--- src/rtl/washer_ctrl.sv ---
// Washing-machine program controller: sequences FILL -> WASH -> DRAIN -> SPIN with pause/resume and power toggle.
// Optional feature macro AUTO_POWER_OFF_EN: inactivity timeout (IDLE_TIMEOUT ticks) in IDLE/DONE powers the unit off.
//
// state   | meaning
// OFF     | unpowered, only power_btn accepted
// IDLE    | powered, program selectable, waiting for start
// FILL    | adding water each tick up to WATER_LVL
// WASH    | counting down the wash portion of the program
// DRAIN   | removing water each tick down to 0
// SPIN    | counting down the spin portion of the program
// DONE    | program finished, beeping until start/mode
// PAUSE   | running state frozen, start resumes it
module washer_ctrl #(
   parameter int WASH_T    = 20,
   parameter int SPIN_T    = 10,
   parameter int WATER_LVL = 40,
   parameter int FILL_STEP = 10
`ifdef AUTO_POWER_OFF_EN
   ,parameter int IDLE_TIMEOUT = 60
`endif
) (
   input  logic       clk,
   input  logic       rst,
   input  logic       tick,
   input  logic       power_btn,
   input  logic       start_btn,
   input  logic       mode_btn,
   output logic       power_light,
   output logic [6:0] current_time,
   output logic [6:0] total_time,
   output logic [6:0] current_water,
   output logic [2:0] phase,
   output logic [1:0] mode,
   output logic       done_beep
);

   typedef enum logic [2:0] {
      S_OFF   = 3'd0,
      S_IDLE  = 3'd1,
      S_FILL  = 3'd2,
      S_WASH  = 3'd3,
      S_DRAIN = 3'd4,
      S_SPIN  = 3'd5,
      S_DONE  = 3'd6,
      S_PAUSE = 3'd7
   } state_t;

   localparam logic [6:0] WASH_C = 7'(WASH_T);
   localparam logic [6:0] SPIN_C = 7'(SPIN_T);
   localparam logic [6:0] LVL_C  = 7'(WATER_LVL);
   localparam logic [6:0] STEP_C = 7'(FILL_STEP);
   localparam logic [7:0] LVL8   = 8'(WATER_LVL);
   localparam logic [7:0] STEP8  = 8'(FILL_STEP);

   state_t     state_q, state_d;
   state_t     saved_q, saved_d;
   logic [1:0] mode_q, mode_d;
   logic [6:0] time_q, time_d;
   logic [6:0] total_q, total_d;
   logic [6:0] water_q, water_d;
   logic       power_q, power_d;
   logic       beep_q, beep_d;

   logic [7:0] water_sum;
   logic [6:0] water_up;
   logic [6:0] water_dn;
   logic [6:0] time_dec;
   logic [6:0] wash_end;
   logic [1:0] mode_nxt;
   logic       auto_off;

`ifdef AUTO_POWER_OFF_EN
   localparam logic [6:0] TIMEOUT_C = 7'(IDLE_TIMEOUT);
   logic [6:0] idle_cnt_q, idle_cnt_d;
`endif

   function automatic logic [6:0] total_of(input logic [1:0] m);
      logic [6:0] t;
      case (m)
         2'd0:    t = WASH_C + SPIN_C;
         2'd1:    t = WASH_C;
         default: t = SPIN_C;
      endcase
      return t;
   endfunction

   always_comb begin
      state_d  = state_q;
      saved_d  = saved_q;
      mode_d   = mode_q;
      time_d   = time_q;
      total_d  = total_q;
      water_d  = water_q;
      power_d  = power_q;
      beep_d   = beep_q;
      auto_off = 1'b0;

      water_sum = {1'b0, water_q} + STEP8;
      water_up  = (water_sum >= LVL8) ? LVL_C : water_sum[6:0];
      water_dn  = (water_q > STEP_C) ? (water_q - STEP_C) : 7'd0;
      time_dec  = (time_q != 7'd0) ? (time_q - 7'd1) : 7'd0;
      // mode 0 hands the remaining SPIN_T over to the spin phase
      wash_end  = (mode_q == 2'd0) ? SPIN_C : 7'd0;
      mode_nxt  = (mode_q == 2'd2) ? 2'd0 : (mode_q + 2'd1);

`ifdef AUTO_POWER_OFF_EN
      idle_cnt_d = 7'd0;
      if ((state_q == S_IDLE) || (state_q == S_DONE)) begin
         if (power_btn || start_btn || mode_btn) begin
            idle_cnt_d = 7'd0;
         end else if (tick) begin
            idle_cnt_d = idle_cnt_q + 7'd1;
            auto_off   = ((idle_cnt_q + 7'd1) >= TIMEOUT_C);
         end else begin
            idle_cnt_d = idle_cnt_q;
         end
      end
`endif

      if (state_q == S_OFF) begin
         if (power_btn) begin
            state_d = S_IDLE;
            power_d = 1'b1;
            mode_d  = 2'd0;
            total_d = total_of(2'd0);
            time_d  = total_of(2'd0);
            water_d = 7'd0;
            beep_d  = 1'b0;
         end
      end else if (power_btn || auto_off) begin
         state_d = S_OFF;
         power_d = 1'b0;
         time_d  = 7'd0;
         total_d = 7'd0;
         water_d = 7'd0;
         beep_d  = 1'b0;
      end else begin
         case (state_q)
            S_IDLE: begin
               if (start_btn) begin
                  state_d = (mode_q == 2'd2) ? S_SPIN : S_FILL;
               end else if (mode_btn) begin
                  mode_d  = mode_nxt;
                  total_d = total_of(mode_nxt);
                  time_d  = total_of(mode_nxt);
               end
            end
            S_FILL, S_WASH, S_DRAIN, S_SPIN: begin
               if (start_btn) begin
                  saved_d = state_q;
                  state_d = S_PAUSE;
               end else if (tick) begin
                  case (state_q)
                     S_FILL: begin
                        water_d = water_up;
                        if (water_up == LVL_C) state_d = S_WASH;
                     end
                     S_WASH: begin
                        time_d = time_dec;
                        if (time_dec <= wash_end) state_d = S_DRAIN;
                     end
                     S_DRAIN: begin
                        water_d = water_dn;
                        if (water_dn == 7'd0) begin
                           if (mode_q == 2'd0) begin
                              state_d = S_SPIN;
                           end else begin
                              state_d = S_DONE;
                              time_d  = 7'd0;
                              beep_d  = 1'b1;
                           end
                        end
                     end
                     default: begin
                        time_d = time_dec;
                        if (time_dec == 7'd0) begin
                           state_d = S_DONE;
                           beep_d  = 1'b1;
                        end
                     end
                  endcase
               end
            end
            S_DONE: begin
               if (start_btn || mode_btn) begin
                  state_d = S_IDLE;
                  time_d  = total_q;
                  beep_d  = 1'b0;
               end
            end
            S_PAUSE: begin
               if (start_btn) state_d = saved_q;
            end
            default: state_d = S_OFF;
         endcase
      end
   end

   always_ff @(posedge clk or posedge rst) begin
      if (rst) begin
         state_q <= S_OFF;
         saved_q <= S_OFF;
         mode_q  <= 2'd0;
         time_q  <= 7'd0;
         total_q <= 7'd0;
         water_q <= 7'd0;
         power_q <= 1'b0;
         beep_q  <= 1'b0;
      end else begin
         state_q <= state_d;
         saved_q <= saved_d;
         mode_q  <= mode_d;
         time_q  <= time_d;
         total_q <= total_d;
         water_q <= water_d;
         power_q <= power_d;
         beep_q  <= beep_d;
      end
   end

`ifdef AUTO_POWER_OFF_EN
   always_ff @(posedge clk or posedge rst) begin
      if (rst) idle_cnt_q <= 7'd0;
      else     idle_cnt_q <= idle_cnt_d;
   end
`endif

   assign power_light   = power_q;
   assign current_time  = time_q;
   assign total_time    = total_q;
   assign current_water = water_q;
   assign phase         = state_q;
   assign mode          = mode_q;
   assign done_beep     = beep_q;

endmodule

--- config.mk ---
export PLATFORM = asap7
export DESIGN_NAME = washer_ctrl
export DESIGN_NICKNAME = d
export VERILOG_FILES = /design/src/rtl/washer_ctrl.sv
export SDC_FILE = /design/constraint.sdc
export NUM_CORES = 1
export LEC_CHECK = 0
export BUFFER_PORTS_ARGS = -buffer_cell BUFx3_ASAP7_75t_R
export CAP_MARGIN = 30
export CORE_UTILIZATION = 60
export CORNER = BC
export CTS_CLUSTER_DIAMETER = 20
export DETAILED_ROUTE_END_ITERATION = 10
export PLACE_DENSITY = 0.85
export SYNTH_ARGS = -nofsm -noshare
export SYNTH_HDL_FRONTEND = slang
export SYNTH_SLANG_ARGS = --single-unit
--- constraint.sdc ---
# times in ps, capacitances in fF
create_clock -name clk -period 350 [get_ports clk]
set_input_delay 70 -clock clk [delete_from_list [all_inputs] [get_ports clk]]
set_output_delay 70 -clock clk [all_outputs]
set_load 1 [all_outputs]
Word level (Yosys, flattened, before mapping) --
Cells that the tools add are included.
Operators by class: add/sub/neg operators 4, magnitude comparators 3, eq/ne operators 30, mux-type cells 63, bitwise operators 2, reduce and logical (&&, ||, !) cells 23
Operators by type and width (number):
- $mux 7 | 22
- $mux 3 | 13
- $pmux 7 s2 | 2
- $ne 3x3->1 const B | 9
- $pmux 7 s3 | 1
- $reduce_and 9->1 | 2
- $mux 2 | 8
- $ne 4x4->1 const B | 4
- $ne 5x5->1 const B | 3
- $logic_not 7->1 | 2
- $eq 3x3->1 const B | 4
- $pmux 3 s4 | 1
- $mux 1 | 11
- $pmux 5 s2 | 1
- $reduce_and 10->1 | 1
- $reduce_and 5->1 | 2
- $pmux 3 s3 | 1
- $add 7x4->8 const B | 1
- $ge 8x6->1 const B | 1
- $reduce_and 4->1 | 2
- $reduce_bool 2->1 | 4
- $eq 7x6->1 const B | 1
- $gt 7x4->1 const B | 1
- $le 7x4->1 | 1
- 21 further kinds | 27
Storage, ports and cells: register bits after elaboration 31, output and inout port bits 28

Depth between registers and ports, before layout --
Gate-level depths: netlist (run 1).
depth in word-level cells 11, gate-level depth with buffers 7, mapped depth without buffers 6

Least setup slack after synthesis (run 1) --
OpenSTA, ideal clock, no wires.
kind input to register, start input mode_btn, end register time_q[4], in the netlist current_time[4], library setup time 15.8 ps, arrival time 193.7 ps, required time 334.2 ps, path slack 140.5 ps, stages 6, cell sequence OR4x1 > AND2x2 > OR3x1 > AND2x4 > OA211x2 > OAI22x1
On the way: longest elaborated chain between the ends 3, elaborated cells on any way between the ends 4, those cells by class eq/ne: 2; reduce/logical: 2
Ends and longest elaborated chain:
- from (decl) | RTL line 27 | input logic mode_btn,
- $logic_or 1x1->1 | RTL line 185 | if (start_btn || mode_btn) begin
- $ne 3x3->1 (no line)
- $reduce_and 10->1 (no line) *
- to (signal assigned) | RTL line 213 | time_q <= time_d;
- to (decl) | RTL line 58 | logic [6:0] time_q, time_d;
Mark *: on every way between the ends. The rest lies on a longest branch, timed or not. A chain may end at the register's enable or synchronous reset.

Final worst setup path (run 1) --
start register state_q[2], in the netlist phase[2], end output phase[2]
RTL lines:
- from (decl) | RTL line 55 | state_t state_q, state_d;
- from (signal assigned) | RTL line 210 | state_q <= state_d;
- to (decl) | RTL line 32 | output logic [2:0] phase,
No word-level cell between the ends.

==> results of run 1 <==
==> cells in the final DEF, fill, tap and decap left out, types with 4 or more instances in the layout <==
master,synthesis,final
OA211x2,8,8
AO221x1,4,4
OR4x1,8,8
NAND2x1,15,15
AO21x1,30,30
DFFASRHQNx1,26,26
AND2x2,11,11
OA21x2,16,16
NOR2x1,13,13
OR2x2,5,5
AOI21x1,12,12
TIEHIx1,1,26
INVx1,29,29
BUFx3,7,31
AND3x1,11,11
AO32x1,4,4
OAI22x1,6,6
OAI21x1,11,11
OR3x1,14,14
==> where the power goes <==
part	switching, W	internal [W]
Combinational	0.000254	0.000255
Clock	0.0000347	0.0000247
Sequential	0.0000643	0.000138
Total	0.000353	0.000418
==> state kept, by name, indices dropped and copies added, names as in the netlist <==
signal         count
done_beep          1
current_water      7
total_time         2
current_time       7
phase              3
mode               2
power_light        1
saved_q            3
==> through the flow <==
stage          power, W  hold WS, ps  setup WS [ps]
5_1_grt        0.000800         42.1           75.2
6_report       0.000771         39.3           80.6
3_3_place_gp   0.000709         38.6           98.9
4_1_cts        0.000770         39.6           83.3
3_5_place_dp   0.000713         38.8           96.7
2_1_floorplan  0.000642         37.2            141
==> cell families after synthesis <==
kind of cell	synth area share, %
other	0.274
buffers and inverters	10.1
AO/OA/AOI/OAI	31.9
flip-flops	30.8
AND/OR/NAND/NOR	25.4
XOR/XNOR	1.50
==> per-layer routing <==
metal | wire length, µm | vias up
M1 | - | 969
M5 | 16 | 0
M2 | 224 | 1378
M3 | 316 | 170
M4 | 65 | 20
M7 | 0 | -
M6 | 0 | 0
==> path summary, 6_finish.rpt <==
path / from / end / slack, ps / cells past startpoint
worst min-delay path: done_beep$_DFFE_PP0P_ / done_beep$_DFFE_PP0P_ / 39 / 1
min in group asynchronous: rst / current_time[1]$_DFFE_PP0P_ / 67 / 2
worst max register to register: phase[2]$_DFFE_PP0P_ / done_beep$_DFFE_PP0P_ / 91 / 5
worst max-delay path: phase[2]$_DFFE_PP0P_ / phase[2] / 81 / 2
max in group asynchronous: rst / current_water[2]$_DFFE_PP0P_ / 257 / 2
worst min register to register: done_beep$_DFFE_PP0P_ / done_beep$_DFFE_PP0P_ / 39 / 1
==> cell type report <==
| class | count | area share (%) |
|---|---|---|
| Tap cell | 52 | 4.22 |
| Clock buffer | 4 | 1.10 |
| Multi-Input combinational cell | 183 | 52.3 |
| Timing Repair Buffer | 31 | 7.55 |
| Tie cell | 29 | 3.53 |
| Sequential cell | 26 | 27.4 |
| Inverter | 31 | 3.86 |
==> critical path: cells and delay by family (launching register included) <==
family / cells / cell delay (ps)
buffers and inverters: 2 / 60
DFF: 1 / 99
==> impl_metrics.ini, run 1 <==
[floorplanning]
placeableCoreArea_um2 = 50.8
row_count = 26
die_width_um = 9.30
die_y_um = 9.30
floorplan.die_area_um2 = 86.5
number_of_top_level_design_ports = 34
initial_utilization_pct = 62.9

[synthesis]
synthDistinctLibCells = 32
syn-instance-count = 264
ys_ff_latch = 26
yosys.cell_count.top_type = AO21x1
synth-seq-area-share_pct = 30.8
synth_area_um2 = 32.0
ys_top_cells_by_area = DFFASRHQNx1, AO21x1, OA21x2
share_of_yosys_cell_area_claimed_by_the_top_area_cell_type_pct = 30.8
ys.warnings.count = 1
async_reset_ff_share_pct = 100
avgSynthCellArea_um2 = 0.121
yosys-top-cells-count = AO21x1, INVx1, DFFASRHQNx1
synth-main-ff-cell = DFFASRHQNx1
synth_largest_area_cell = DFFASRHQNx1

[clock_network]
ctsRootBufferMaster = BUFx2
cts_inserted_buffers = 3
ctsLongestPathBuffers = 2
postcts_resize_cnt = 0
insertion_delay_ps = 38
clock_sinks = 26
postCtsSetupRepairBufs = 0
clk_pin_slew_ps = 33
htree_levels = 1
tritoncts = done
holdBufCountCts = 0

[route]
routed-via-count = 2537
router_iterations_before_antenna_repair = 3
avgRoutedWirePerCell_um = 1.75
route.detailed.drc = 0
detail_route.iter0.violations = 91
finalWirelength_um = 623
ant_nets = 0
drt-vias-per-instance = 7.13

[placement]
post-dp-hpwl_um = 475
place.port_buffers = 30
numPlacedInstances = 352
postPlaceCellArea_um2 = 35.5
gp_routability_congestion = 0.558

[global_routing]
grt_start_max_net_pins = 27
grt_pass1_vias = 2261
first_pass_grt_wire_length_um = 1040
gr-usage-m2_pct = 21.4
grt_util_all_layers_pct = 9.07
grtUsagem3_pct = 18.5
grt-busiest-layer = M2
grtUsagem4_pct = 1.97
grt.overflow.total = 0

[pwr]
total_leakage_power_nw = 18.9
irDropWorstVdd_mv = 4.89
pwr_density_cell_mw_per_mm2 = 21500

[timing]
tmin_final_ps = 269
max_slew_headroom_pct = 49.6
worst_max_slew_pin_slew_ps = 161
report.final.slew_viol_count = 0
maxClockFrequency_ghz = 3.71
setup_viol_count_final = 0
fin_tns_setup_ps = 0
hold_viol_final = 0
post-route-period-util_pct = 77.0
grt_setup_unrepaired = no
timing.clock.skew_ps = 3.73

[critical_path]
cp_slowest_cell = DFFASRHQNx1
critical_path.max_stage_delay_ps = 99
signal_arrival_time_at_the_worst_endpoint_ps = 199
crit_path_max_fanout = 23
worstSetupPathType = register to output port
worst_setup_path_end_kind = output port
worst_ep_required_time_ps = 280
crit_chain = INVx1 > BUFx3
worstSetupStartpointType = register

[min_path]
holdCritPathClass = register to register

[cells_and_area]
layout-drive-gt1-share_pct = 27.6
antenna_cells = 0
final_core_utilization_pct = 70.7
area_growth_syn_to_layout_pct = 12.4
multi_input_comb_area_um2 = 18.8
register_area_um2 = 9.86
filler_cell_count = 309
finalNonFillerCells = 356
final_cell_area_um2 = 35.9
nets = 311

[run_status]
run_status = finished clean

[run]
maxCapViolations = 0
Note: power is estimated with default switching activity, not from simulation.
==> inputs of run 2 (changes only) <==
- CORE_UTILIZATION: 60 -> 58
- PLACE_DENSITY: 0.85 -> 0.83
- clock period: 350 -> 280 ps (I/O delays scaled with it)
==> impl_metrics.ini, run 2 (synthesis results as in run 1) <==
[timing]
maxClockFrequency_ghz = 4.07
setup_viol_count_final = 0
grt_setup_unrepaired = no
hold_viol_final = 0
post-route-period-util_pct = 87.8
timing.clock.skew_ps = 3.54
tmin_final_ps = 246
report.final.slew_viol_count = 0
fin_tns_setup_ps = 0
worst_max_slew_pin_slew_ps = 164
max_slew_headroom_pct = 48.7

[critical_path]
cp_slowest_cell = DFFASRHQNx1
worstSetupStartpointType = register
worst_setup_path_end_kind = output port
crit_chain = BUFx3 > INVx1 > BUFx3
worst_ep_required_time_ps = 224
critical_path.most_common_cell = BUFx3
critical_path.max_stage_delay_ps = 83
signal_arrival_time_at_the_worst_endpoint_ps = 190
worst-r2r-setup-slack_ps = 40
worstSetupPathType = register to output port
worstReg2RegEnd = current_time[4]$_DFFE_PP0P_
rr_startpoint = phase[1]$_DFFE_PP0P_
crit_path_max_fanout = 15
worst_r2r_path_depth = 7

[min_path]
holdCritPathClass = register to register
holdPathStages = 1
timing.hold.worst_endpoint = current_water[0]$_DFFE_PP0P_
min_from = current_water[0]$_DFFE_PP0P_

[route]
detail_route.iter0.violations = 34
routed-via-count = 2609
routed_length_on_m2_um = 231
avgRoutedWirePerCell_um = 1.74
dr.max_layer_used = M5
route.detailed.drc = 0
wl_m3_um = 321
drt-vias-per-instance = 7.23
router_iterations_before_antenna_repair = 2
m4RoutedLength_um = 60
finalWirelength_um = 629
ant_nets = 0

[floorplanning]
initial_utilization_pct = 59.3
die_y_um = 9.42
row_count = 27
placeableCoreArea_um2 = 53.9
die_width_um = 9.42
floorplan.die_area_um2 = 88.8
number_of_top_level_design_ports = 34

[clock_network]
postcts_resize_cnt = 0
tritoncts = done
holdBufCountCts = 0
clk_pin_slew_ps = 34
ctsRootBufferMaster = BUFx2
ctsLongestPathBuffers = 2
insertion_delay_ps = 38
postCtsSetupRepairBufs = 0
clock_sinks = 26
htree_levels = 1
cts_inserted_buffers = 3

[global_routing]
first_pass_grt_wire_length_um = 1040
grt_util_all_layers_pct = 8.91
grt_start_max_net_pins = 27
grt_pass1_vias = 2344
grt.overflow.total = 0

[pwr]
power_switching_share_pct = 46.7
irDropWorstVdd_mv = 5.96
pwr_density_cell_mw_per_mm2 = 26600
switchingPower_w = 0.000448
power.share.clock_pct = 6.4
seq_power_share_pct = 25.0
cellInternalPower_w = 0.000512
power_w = 0.000961
total_leakage_power_nw = 19.1
share_comb_of_total_power_pct = 68.6

[cells_and_area]
filler_cell_count = 323
nets = 314
area_growth_syn_to_layout_pct = 13.0
commonest_non_fill_non_tap_cell_in_the_layout = BUFx3
register_area_um2 = 9.86
layout-drive-gt1-share_pct = 28.3
antenna_cells = 0
multi_input_comb_area_um2 = 18.8
layout_common_cells = BUFx3, AO21x1, INVx1

[placement]
post-dp-hpwl_um = 475
place.port_buffers = 30
gp_routability_congestion = 0.554

[run]
maxCapViolations = 0

[run_status]
run_status = finished clean
## run 2: changes by cell type in the layout (fill, tap and decap cells not counted), sizes merged
cell / before / now
INV: 31 / 32
BUF: 35 / 37
## run 2: area by class of cell
cell class                      instances  share of cell area (%)
Clock buffer                            3                   0.605
Clock inverter                          1                   0.202
Tie cell                               29                    3.51
Sequential cell                        26                    27.3
Inverter                               31                    3.83
Timing Repair Buffer                   34                    8.23
Multi-Input combinational cell        183                    52.0
Tap cell                               54                    4.36
## run 2: how the worst max path moves through the flow
stage                         start                          end  slack (ps)
6_report       phase[2]$_DFFE_PP0P_                     phase[2]          34
5_1_grt        phase[2]$_DFFE_PP0P_                     phase[2]          28
4_1_cts        phase[2]$_DFFE_PP0P_                     phase[2]          35
3_5_place_dp   phase[1]$_DFFE_PP0P_  current_time[4]$_DFFE_PP0P_          50
3_3_place_gp   phase[1]$_DFFE_PP0P_  current_time[4]$_DFFE_PP0P_          50
2_1_floorplan  phase[2]$_DFFE_PP0P_         phase[2]$_DFFE_PP0P_          76
## run 2: through the flow
step | instances | hold slack (ps) | util (%) | setup WS [ps] | area (µm²)
floorplan | 291 | 37.2 | - | 76.1 | 33.2
global placement | 357 | 38.6 | 66.5 | 50.2 | 35.9
detailed placement | 357 | 39.3 | 66.5 | 49.8 | 35.9
CTS | 361 | 39.6 | 67.0 | 34.7 | 36.1
global route | 361 | 41.7 | 67.0 | 27.7 | 36.1
finish | 361 | 39.4 | 67.0 | 34.2 | 36.1
## run 2: critical path, delay by kind of cell (launching register included)
| family | cells | cell delay [ps] |
|---|---|---|
| flops | 1 | 83 |
| buf+inv | 3 | 68 |
## run 2: power groups by stage
stage	Sequential (W)	Clock, W	Combinational, W
after floorplan	0.000212	0	0.000590
after global placement	0.000243	0	0.000652
after detailed placement	0.000244	0	0.000654
after CTS	0.000240	0.0000627	0.000656
after global routing	0.000245	0.0000660	0.000684
final	0.000241	0.0000614	0.000659
## run 2: routing by layer
metal  track usage (%)  up-vias
M7                   0        -
M6                   0        0
M5                2.19        0
M4                2.38       20
M3                19.0      161
M2                19.3     1453
M1                   -      975
==> inputs of run 3 (changes only) <==
- RECOVER_POWER: unset -> 25
==> impl_metrics.ini, run 3 (synthesis results as in run 1) <==
[global_routing]
grt_start_max_net_pins = 27
grt.overflow.total = 0
grt_pass1_vias = 2344
grt_util_all_layers_pct = 8.91
first_pass_grt_wire_length_um = 1040

[timing]
hold_viol_final = 0
report.final.slew_viol_count = 0
worst_max_slew_pin_slew_ps = 164
setup_viol_count_final = 0
timing.clock.skew_ps = 3.54
whs_ps = 39.4
maxClockFrequency_ghz = 4.07
grt_setup_unrepaired = no
max_slew_headroom_pct = 48.7
tmin_final_ps = 246
fin_tns_setup_ps = 0
post-route-period-util_pct = 87.8
worst_slack_ps = 34.2

[floorplanning]
number_of_top_level_design_ports = 34
die_y_um = 9.42
die_width_um = 9.42
floorplan.die_area_um2 = 88.8
row_count = 27
initial_utilization_pct = 59.3
placeableCoreArea_um2 = 53.9

[clock_network]
postcts_resize_cnt = 0
clk_pin_slew_ps = 34
ctsRootBufferMaster = BUFx2
cts_inserted_buffers = 3
postCtsSetupRepairBufs = 0
tritoncts = done
htree_levels = 1
insertion_delay_ps = 38
clock_sinks = 26
holdBufCountCts = 0
ctsLongestPathBuffers = 2

[cells_and_area]
final_cell_area_um2 = 36.1
layout_common_cells = BUFx3, AO21x1, INVx1
antenna_cells = 0
layout-drive-gt1-share_pct = 28.3
nets = 314
commonest_non_fill_non_tap_cell_in_the_layout = BUFx3
area_growth_syn_to_layout_pct = 13.0

[critical_path]
worstSetupStartpointType = register
worstSetupPathType = register to output port
crit_path_max_fanout = 15
critical_path.max_stage_delay_ps = 83
cp_slowest_cell = DFFASRHQNx1
critical_path.most_common_cell = BUFx3
worst_ep_required_time_ps = 224
crit_chain = BUFx3 > INVx1 > BUFx3
signal_arrival_time_at_the_worst_endpoint_ps = 190
worst_r2r_path_depth = 7
worst_setup_path_end_kind = output port
rr_startpoint = phase[1]$_DFFE_PP0P_
worstReg2RegEnd = current_time[4]$_DFFE_PP0P_
worst-r2r-setup-slack_ps = 40

[min_path]
holdCritPathClass = register to register
timing.hold.worst_endpoint = current_water[0]$_DFFE_PP0P_
holdPathStages = 1
min_from = current_water[0]$_DFFE_PP0P_

[route]
avgRoutedWirePerCell_um = 1.74
drt-vias-per-instance = 7.23
route.detailed.drc = 0
detail_route.iter0.violations = 34
routed-via-count = 2609
router_iterations_before_antenna_repair = 2
ant_nets = 0
finalWirelength_um = 629

[placement]
postPlaceCellArea_um2 = 35.9
place_ws_ps = 49.8
gp_routability_congestion = 0.554
post-dp-hpwl_um = 475
place.port_buffers = 30

[pwr]
irDropWorstVdd_mv = 5.96
pwr_density_cell_mw_per_mm2 = 26600
total_leakage_power_nw = 19.1

[run]
maxCapViolations = 0

[run_status]
run_status = finished clean
[run 3: changes by cell type in the layout (fill, tap and decap cells not counted)]
cell   delta
BUFx2     +1
BUFx3     -1
[run 3: worst max-delay path by stage]
stage | start | endpoint
finish | phase[2]$_DFFE_PP0P_ | phase[2]
global route | phase[2]$_DFFE_PP0P_ | phase[2]
CTS | phase[2]$_DFFE_PP0P_ | phase[2]
detailed placement | phase[1]$_DFFE_PP0P_ | current_time[4]$_DFFE_PP0P_
global placement | phase[1]$_DFFE_PP0P_ | current_time[4]$_DFFE_PP0P_
floorplan | phase[2]$_DFFE_PP0P_ | phase[2]$_DFFE_PP0P_
[run 3: per-stage QoR]
step                total power [W]  util (%)  cells
floorplan                  0.000803         -    291
global placement           0.000894      66.5    357
detailed placement         0.000898      66.5    357
CTS                        0.000958      67.0    361
global route               0.000994      67.0    361
finish                     0.000961      67.0    361
[run 3: final cells by class]
type                            instances  area [µm²]
Fill cell                             324        17.8
Clock buffer                            3       0.219
Tap cell                               54        1.57
Clock inverter                          1      0.0729
Inverter                               31        1.39
Multi-Input combinational cell        183        18.8
Tie cell                               29        1.27
Sequential cell                        26        9.86
Timing Repair Buffer                   34        2.96
[run 3: where the power goes]
| group | switching, W | internal, W |
|---|---|---|
| logic | 0.000335 | 0.000323 |
| clock network | 0.0000445 | 0.0000169 |
| registers | 0.0000683 | 0.000172 |
[run 3: layer usage]
metal	vias up	track usage (%)	wire [µm]
M2	1453	19.3	231
M6	0	0	0
M4	20	2.38	60
M1	975	-	-
M7	-	0	0
M5	0	2.19	17
M3	161	19.0	321
[run 3: critical path: cells and delay by family (launching register included)]
| kind | cells | cell delay, ps |
|---|---|---|
| flip-flops | 1 | 83 |
| buffers and inverters | 3 | 68 |
